**src/rtl/counter_pkg.sv**
```systemverilog
// Shared types and defaults for the up/down modulo counter and its prescaler.
package counter_pkg;

  typedef enum logic {
    DIR_DOWN = 1'b0,
    DIR_UP   = 1'b1
  } dir_e;

  typedef enum logic {
    MODE_WRAP = 1'b0,
    MODE_SAT  = 1'b1
  } mode_e;

  localparam int PSC_W_DEFAULT = 4;

endpackage : counter_pkg

```
**src/rtl/counter_prescaler.sv**
```systemverilog
// Step-enable prescaler: one tick every prescale_i+1 enabled cycles; clr_i restarts the period.
module counter_prescaler
  import counter_pkg::*;
#(
  parameter int PSC_W = PSC_W_DEFAULT
) (
  input  logic             clk,
  input  logic             rst,
  input  logic             en_i,
  input  logic             clr_i,
  input  logic [PSC_W-1:0] prescale_i,
  output logic             tick_o
);

  logic [PSC_W-1:0] psc_q;
  logic [PSC_W-1:0] psc_d;
  logic             tick_s;

  // >= rather than == so that lowering prescale below the running phase still ticks next cycle
  assign tick_s = en_i && (psc_q >= prescale_i);
  assign tick_o = tick_s;

  // Next-state for the phase counter; clr beats en, idle cycles freeze the phase.
  always_comb begin
    psc_d = psc_q;
    if (clr_i) begin
      psc_d = {PSC_W{1'b0}};
    end else if (tick_s) begin
      psc_d = {PSC_W{1'b0}};
    end else if (en_i) begin
      psc_d = psc_q + PSC_W'(1);
    end else begin
      psc_d = psc_q;
    end
  end

  // Phase register with synchronous active-low reset.
  always_ff @(posedge clk) begin
    if (!rst) begin
      psc_q <= {PSC_W{1'b0}};
    end else begin
      psc_q <= psc_d;
    end
  end

endmodule : counter_prescaler

```
**src/rtl/counter_mod.sv**
```systemverilog
// Up/down modulo counter with wrap/saturate, clamped parallel load, terminal-count pulse,
// sticky overflow and compare match.
module counter_mod
  import counter_pkg::*;
#(
  parameter int WIDTH   = 5,
  parameter int MAX_VAL = 2**WIDTH - 1,
  parameter int PSC_W   = PSC_W_DEFAULT
) (
  input  logic             clk,
  input  logic             rst,
  input  logic             en_i,
  input  logic             dir_i,
  input  logic             sat_i,
  input  logic             load_i,
  input  logic [WIDTH-1:0] load_val_i,
  input  logic [PSC_W-1:0] prescale_i,
  input  logic [WIDTH-1:0] cmp_val_i,
  input  logic             ovf_clr_i,
  output logic [WIDTH-1:0] count_o,
  output logic             tc_o,
  output logic             ovf_o,
  output logic             cmp_match_o
);

  localparam logic [WIDTH-1:0] MAX_C  = WIDTH'(MAX_VAL);
  localparam logic [WIDTH-1:0] ZERO_C = {WIDTH{1'b0}};

  function automatic logic [WIDTH-1:0] clamp_load(input logic [WIDTH-1:0] val);
    return (val > MAX_C) ? MAX_C : val;
  endfunction

  logic [WIDTH-1:0] count_q, count_d;
  logic             tc_q, tc_d;
  logic             ovf_q, ovf_d;
  logic             tick_s;
  logic             step_s;
  logic             at_bound_s;
  logic             bound_evt_s;
  dir_e             dir_s;
  mode_e            mode_s;

  counter_prescaler #(
    .PSC_W (PSC_W)
  ) u_prescaler (
    .clk        (clk),
    .rst        (rst),
    .en_i       (en_i),
    .clr_i      (load_i),
    .prescale_i (prescale_i),
    .tick_o     (tick_s)
  );

  assign dir_s  = dir_e'(dir_i);
  assign mode_s = mode_e'(sat_i);
  assign step_s = tick_s && !load_i;

  // Boundary detection and next-state for count, tc and ovf.
  always_comb begin
    at_bound_s = 1'b0;
    count_d    = count_q;
    case (dir_s)
      DIR_UP:   at_bound_s = (count_q == MAX_C);
      DIR_DOWN: at_bound_s = (count_q == ZERO_C);
      default:  at_bound_s = 1'b0;
    endcase
    bound_evt_s = step_s && at_bound_s;

    if (load_i) begin
      count_d = clamp_load(load_val_i);
    end else if (step_s) begin
      case (dir_s)
        DIR_UP:   count_d = at_bound_s ? ((mode_s == MODE_SAT) ? MAX_C : ZERO_C)
                                       : count_q + WIDTH'(1);
        DIR_DOWN: count_d = at_bound_s ? ((mode_s == MODE_SAT) ? ZERO_C : MAX_C)
                                       : count_q - WIDTH'(1);
        default:  count_d = count_q;
      endcase
    end else begin
      count_d = count_q;
    end

    tc_d = bound_evt_s;

    // a boundary in the same cycle as a clear must leave the flag set
    if (bound_evt_s) begin
      ovf_d = 1'b1;
    end else if (ovf_clr_i) begin
      ovf_d = 1'b0;
    end else begin
      ovf_d = ovf_q;
    end
  end

  // State registers with synchronous active-low reset.
  always_ff @(posedge clk) begin
    if (!rst) begin
      count_q <= ZERO_C;
      tc_q    <= 1'b0;
      ovf_q   <= 1'b0;
    end else begin
      count_q <= count_d;
      tc_q    <= tc_d;
      ovf_q   <= ovf_d;
    end
  end

  assign count_o     = count_q;
  assign tc_o        = tc_q;
  assign ovf_o       = ovf_q;
  assign cmp_match_o = (count_q == cmp_val_i);

endmodule : counter_mod

```
**config.mk**
```make
export PLATFORM = ihp-sg13g2
export DESIGN_NAME = counter_mod
export DESIGN_NICKNAME = d
export VERILOG_FILES = /design/src/rtl/counter_pkg.sv /design/src/rtl/counter_prescaler.sv /design/src/rtl/counter_mod.sv
export SDC_FILE = /design/constraint.sdc
export NUM_CORES = 1
export LEC_CHECK = 0
export ABC_CLOCK_PERIOD_IN_PS = 1800
export BUFFER_PORTS_ARGS = -buffer_cell sg13g2_buf_4
export CORE_AREA = 20 20 83 86
export DETAILED_ROUTE_END_ITERATION = 8
export DIE_AREA = 0 0 103 106
export GPL_ROUTABILITY_DRIVEN = 0
export PLACE_DENSITY = 0.67
export SLEW_MARGIN = 20
export SYNTH_ARGS = -nofsm -noshare
export SYNTH_HDL_FRONTEND = slang
export SYNTH_SLANG_ARGS = --single-unit
```
**constraint.sdc**
```tcl
create_clock -name clk -period 1.8 [get_ports clk]
set_input_delay 0.18 -clock clk [delete_from_list [all_inputs] [get_ports clk]]
set_output_delay 0.18 -clock clk [all_outputs]
set_load 0.01 [all_outputs]
```
==> results of run 1 <==
-- routing by layer --
metal | vias up | share of wire
Metal1 | 490 | -
Metal2 | 378 | 0.59
Metal3 | 2 | 0.41
Metal4 | 0 | 0.0023
Metal5 | - | 0
-- cell usage after synthesis (2+ instances only) --
cell type and instances:
nor2b_1 3, xor2_1 4, a21oi_2 2, and4_1 4
nor2_1 10, dfrbpq_1 11, nor3_1 8, nand3_1 3
nand2b_1 4, buf_8 3, a21oi_1 3, and2_1 2
o21ai_1 17, or2_1 4, buf_4 2, nand2_1 6
mux2_1 2, inv_1 7, xnor2_1 5, a21o_1 3
-- layout make-up --
class | count | area [um^2]
tie | 11 | 79.83
fill | 230 | 1631
clock inverter | 1 | 5.443
clock buffer | 3 | 27.22
sequential | 11 | 538.9
timing repair buffer | 34 | 450.0
multi-input combinational | 93 | 985.2
inverter | 8 | 56.25
-- kinds of logic after synthesis --
family,Yosys count
AOI/OAI and AO/OA,27
xor gates and xnor gates,9
buffers and inverters,14
DFF,11
muxes,3
other,1
and+or+nand+nor,54
-- critical path: cells and delay by family (launching register included) --
kind | cells | cell delay, ns
XOR/XNOR | 1 | 0.12
buffers and inverters | 2 | 0.30
flip-flops | 1 | 0.27
AND/OR/NAND/NOR | 2 | 0.21
-- worst max path at each step --
stage	from	cells after the start	slack (ns)	endpoint
detailed placement	prescale_i[0]	8	0.53	count_o[2]$_SDFFE_PN0P_
global placement	prescale_i[0]	8	0.59	count_o[2]$_SDFFE_PN0P_
finish	count_o[0]$_SDFFE_PN0P_	5	0.54	cmp_match_o
CTS	count_o[0]$_SDFFE_PN0P_	5	0.53	cmp_match_o
global route	count_o[0]$_SDFFE_PN0P_	7	0.44	ovf_o$_SDFFE_PN0P_
floorplan	u_prescaler.psc_q[2]$_SDFFE_PP0P_	7	0.80	count_o[3]$_SDFFE_PN0P_
-- report_power, final --
group | switching [mW] | internal [mW]
clock | 0.0530 | 0.0350
combinational | 0.0533 | 0.0622
sequential | 0.00791 | 0.338
-- sequential cells by signal (all words and copies together), names as in the netlist --
register	cells
tc_o	1
u_prescaler.psc_q	4
count_o	5
ovf_o	1
-- metrics by stage --
step	hold slack, ns	cell area, um^2
6_report	0.1798	2143
5_1_grt	0.1704	2143
4_1_cts	0.1728	2143
3_5_place_dp	0.3234	2110
3_3_place_gp	0.3253	2110
2_1_floorplan	0.2699	1769
==> metrics.csv, run 1 <==
stage;metric;value;unit
synth;synth_seq_cells;11;
detailed_routing;routed_via_density;5.404;
synth;synth_comb_area_leader;simple AND/OR/NAND/NOR gates;
global_route;grt_remaining_overflow;0;
synth;synth_compound_area_frac;0.1615;
synth;yosys_warnings;1;
worst_setup_path;r2r_end;ovf_o$_SDFFE_PN0P_;
synth;synth_xor_xnor_area_share;0.07701;
timing;grt_setup_unrepaired;false;
worst_setup_path;crit_arrival;1.08;ns
global_route;use_metal4;0;
power;cellLeakagePower;110.9;nW
worst_setup_path;r2r_slack;0.55;ns
synth;ys_types;36;
global_route;grt_util_metal3;0.06452;
synth;ys.flop_type;dfrbpq_1;
global_route;grt_busiest_layer;Metal2;
worst_setup_path;cp_max_fo;8;
synth;yosys.area.top_type;dfrbpq_1;
hold_path;hold_depth;3;
worst_setup_path;cp.required;1.62;ns
floorplan;die_area;0.01092;mm^2
worst_setup_path;start_kind;flip-flop;
timing;min_period;1.261;ns
detailed_routing;vias;870;
timing;drv_slew;0;
timing;fmax;0.7931;GHz
worst_setup_path;crit_slowest_cell;dfrbpq_1;
placed_design;placed_cells;157;
timing;finClkSkew;0.002706;ns
placed_design;post-place-ws;0.5314;ns
layout;area_delta_synth_final;26.31;%
power;power.density;256.5;mW/mm^2
detailed_routing;wl_metal3;1.398;mm
detailed_routing;first_pass_iters;3;
timing;finalCritPeriodShare;0.7005;
floorplan;start_util;0.4495;
floorplan;die_y;106;um
layout;final_cell_mix;buf_4 (28), o21ai_1 (17), dfrbpq_1 (11), tiehi (11), nor2_1 (10);
layout;layout_commonest_cell;buf_4;
clock_network;cts_setup_buffers;0;
floorplan;ioPinCount;29;
clock_network;cts.sink_count;11;
timing;fin_ws;0.5392;ns
synth;synthCells;119;
detailed_routing;wl_metal2;2.011;mm
clock_network;clk_latency;0.17;ns
synth;synthMuxAreaShare;0.03316;
synth;syn_area;0.001696;mm^2
detailed_routing;drt_iter0_markers;75;
run_status;status;completed;
worst_setup_path;crit_type;flip-flop to output pin;
timing;worstMarginPinSlew;0.2025;ns
placed_design;io_buffers;28;
timing;relSlewSlack;0.9192;
clock_network;path_clk_slew;0.06;ns
clock_network;cts_root_buf;buf_2;
clock_network;clockBufferDepth;2;
timing;setup_tns;0;ns
clock_network;cts_tree;built;
synth;synth-simple-area-share;0.3091;
clock_network;cts_resized;0;
layout;layout-drive-gt1-share;0.2609;
clock_network;cts_hold_buf;0;
placed_design;dp_hpwl;2.901;mm
floorplan;rows;16;
floorplan;core-area;0.003774;mm^2
synth;avgSynthCellArea;14.26;um^2
layout;num-nets-final;183;
detailed_routing;drc;0;
worst_setup_path;critPathMaxStageDelay;0.27;ns
clock_network;numCtsBuffers;3;
hold_path;worstHoldEndpoint;count_o[2]$_SDFFE_PN0P_;
clock_network;cts_htree_levels;1;
synth;yosysSeqAreaShare;0.3177;
hold_path;hp-class;input port to flip-flop;
global_route;use_metal2;0.1283;
layout;final_core_utilization;0.5678;
timing;setup_viol;0;
layout;fin_cells;161;
run;max_cap_viol_count;0;
worst_setup_path;r2r-start;count_o[0]$_SDFFE_PN0P_;
worst_setup_path;end_kind;output pin;
detailed_routing;route.metal4.wl;8;um
hold_path;min_from;load_val_i[2];
detailed_routing;drt-total-wl;3.417;mm
synth;netlist_top_cells_area;dfrbpq_1 (32%), o21ai_1 (9.1%), nor2_1 (4.3%);
global_route;grt_max_degree;9;
synth;netlist.area_leader.share;0.3177;
power;ir_worst_vdd;1.517;mV
global_route;antenna_found_initial;0;
global_route;first_global_vias;927;
timing;finalHoldViolations;0;
detailed_routing;wl_per_cell;21.22;um
global_route;track_usage;0.04576;
floorplan;chipWidth;103;um
power;power;0.5496;mW
timing;drv_fanout;0;
worst_setup_path;cp_cell_sequence;buf_1 > xnor2_1 > nand3_1 > nor3_1 > buf_4;
floorplan;nWellTaps;0;
layout;antenna_cells;0;
global_route;grt_first_pass_wirelength;5.536;mm
worst_setup_path;rr_worst_depth;7;
detailed_routing;postRouteAntennaNets;0;
No activity file was read; power rests on OpenSTA's default activity.
==> inputs of run 2 (changes only) <==
--- a/config.mk
+++ b/config.mk
@@ -5,7 +5,7 @@
 export SDC_FILE = /design/constraint.sdc
 export NUM_CORES = 1
 export LEC_CHECK = 0
-export ABC_CLOCK_PERIOD_IN_PS = 1800
+export ABC_CLOCK_PERIOD_IN_PS = 1200
 export BUFFER_PORTS_ARGS = -buffer_cell sg13g2_buf_4
 export CORE_AREA = 20 20 83 86
 export DETAILED_ROUTE_END_ITERATION = 8
==> constraint.sdc (replaced) <==
create_clock -name clk -period 1.2 [get_ports clk]
set_input_delay 0.12 -clock clk [delete_from_list [all_inputs] [get_ports clk]]
set_output_delay 0.12 -clock clk [all_outputs]
set_load 0.01 [all_outputs]
==> run 2 against run 1 <==
Net effect: worst hold slack got worse by 0.065 ns; sequential share of layout area is 0.21 points lower; cell area rose by 1.5%.
==> metrics.csv, run 2 (synthesized netlist as in run 1, its figures left out) <==
stage;metric;value;unit
worst_setup_path;crit_slowest_cell;dfrbpq_1;
clock_network;cts_resized;0;
power;power.density;383.2;mW/mm^2
worst_setup_path;critPathMostFrequentCell;o21ai_1;
run;max_cap_viol_count;0;
hold_path;min_from;load_val_i[2];
floorplan;rows;16;
hold_path;hp-class;input port to flip-flop;
clock_network;cts_htree_levels;1;
clock_network;clk_latency;0.17;ns
worst_setup_path;r2r-start;u_prescaler.psc_q[2]$_SDFFE_PP0P_;
worst_setup_path;cp.required;1.25;ns
clock_network;numCtsBuffers;3;
placed_design;io_buffers;28;
global_route;grt_remaining_overflow;0;
layout;fill_cells;211;
floorplan;nWellTaps;0;
detailed_routing;drc;0;
layout;layout_commonest_cell;buf_4;
detailed_routing;first_pass_iters;4;
timing;grt_setup_unrepaired;false;
power;ir_worst_vdd;3.738;mV
timing;fmax;0.9011;GHz
worst_setup_path;start_kind;flip-flop;
timing;min_period;1.110;ns
worst_setup_path;r2r_slack;0.09;ns
detailed_routing;postRouteAntennaNets;0;
floorplan;core-area;0.003774;mm^2
layout;antenna_cells;0;
clock_network;cts_tree;built;
worst_setup_path;rr_worst_depth;6;
layout;num-nets-final;186;
clock_network;cts_hold_buf;0;
worst_setup_path;cp_cell_sequence;inv_8 > a221oi_1 > o21ai_1 > a21oi_2 > mux2_2 > o21ai_1;
timing;finalCritPeriodShare;0.9248;
worst_setup_path;cp-startpoint;u_prescaler.psc_q[2]$_SDFFE_PP0P_;
clock_network;cts.sink_count;11;
timing;finalHoldViolations;0;
global_route;grt_first_pass_wirelength;5.788;mm
floorplan;ioPinCount;29;
clock_network;cts_root_buf;buf_2;
floorplan;chipWidth;103;um
timing;drv_slew;0;
layout;layout-drive-gt1-share;0.2927;
worst_setup_path;critPathMaxStageDelay;0.25;ns
detailed_routing;routed_via_density;5.555;
timing;relSlewSlack;0.9162;
global_route;track_usage;0.04759;
placed_design;dp_hpwl;2.903;mm
worst_setup_path;critPathCapture;count_o[2]$_SDFFE_PN0P_;
clock_network;clockBufferDepth;2;
timing;setup_tns;0;ns
placed_design;post-place-ws;0.1035;ns
detailed_routing;drt-total-wl;3.470;mm
run_status;status;completed;
worst_setup_path;r2r_end;count_o[2]$_SDFFE_PN0P_;
worst_setup_path;end_kind;flip-flop;
layout;largest_reg_flops;5;
timing;setup_viol;0;
detailed_routing;drt_iter0_markers;42;
timing;fin_ws;0.09018;ns
floorplan;die_y;106;um
clock_network;path_clk_slew;0.07;ns
detailed_routing;wl_per_cell;21.16;um
layout;area_delta_synth_final;28.24;%
worst_setup_path;crit_type;flip-flop to flip-flop;
global_route;antenna_found_initial;0;
timing;finClkSkew;0.004146;ns
worst_setup_path;crit_arrival;1.16;ns
detailed_routing;vias;911;
worst_setup_path;cp_max_fo;8;
layout;final_cell_mix;buf_4 (28), o21ai_1 (17), tiehi (11);
floorplan;die_area;0.01092;mm^2
global_route;first_global_vias;980;
clock_network;cts_setup_buffers;0;
global_route;grt_max_degree;9;
floorplan;start_util;0.4495;
power;cellLeakagePower;113.6;nW
timing;drv_fanout;0;
timing;worstMarginPinSlew;0.2100;ns
[run 2: cell count changes in the layout (fill, tap and decap cells not counted), sizes merged]
cell and delta:
buf +3
[run 2: report_power, final]
part,internal (mW),switching (mW),total [mW]
Clock,0.0527,0.0834,0.136
Sequential,0.508,0.0122,0.520
Combinational,0.0972,0.0805,0.178
[run 2: area by class of cell]
class	instances	area, um^2	area share
Timing Repair Buffer	37	479.0	0.2202
Inverter	8	56.25	0.02585
Sequential cell	11	542.5	0.2494
Tie cell	11	79.83	0.03670
Clock buffer	3	27.22	0.01251
Multi-Input combinational cell	93	985.2	0.4529
Clock inverter	1	5.443	0.002502
[run 2: stage by stage]
| step | hold WS, ns | util | power, mW | instance area [um^2] | std cells |
|---|---|---|---|---|---|
| finish | 0.1148 | 0.5764 | 0.8336 | 2175 | 164 |
| global route | 0.1080 | 0.5764 | 0.8758 | 2175 | 164 |
| CTS | 0.1103 | 0.5750 | 0.8358 | 2170 | 164 |
| detailed placement | 0.2968 | 0.5663 | 0.7047 | 2137 | 160 |
| global placement | 0.3012 | 0.5663 | 0.7021 | 2137 | 160 |
| floorplan | 0.2099 | - | 0.6355 | 1769 | 129 |
[run 2: routing by layer]
metal,share of wire,wire [um],GRT usage,vias to the layer above
Metal5,0,0,0,-
Metal3,0.42,1454,0.06814,16
Metal4,0.028,96,0.001839,0
Metal2,0.55,1919,0.1301,398
Metal1,-,-,-,497
[run 2: worst min-delay path by stage]
stage	to	cells after the start
after CTS	count_o[2]$_SDFFE_PN0P_	3
after detailed placement	count_o[2]$_SDFFE_PN0P_	3
after global routing	count_o[2]$_SDFFE_PN0P_	3
final	count_o[2]$_SDFFE_PN0P_	3
after global placement	count_o[2]$_SDFFE_PN0P_	3
after floorplan	count_o[1]$_SDFFE_PN0P_	2
[run 2: worst max-delay path, delay by kind of cell (launching register included)]
kind            cells  cell delay (ns)
mux                 1             0.22
compound gates      4             0.48
buf+inv             1             0.04
flops               1             0.25
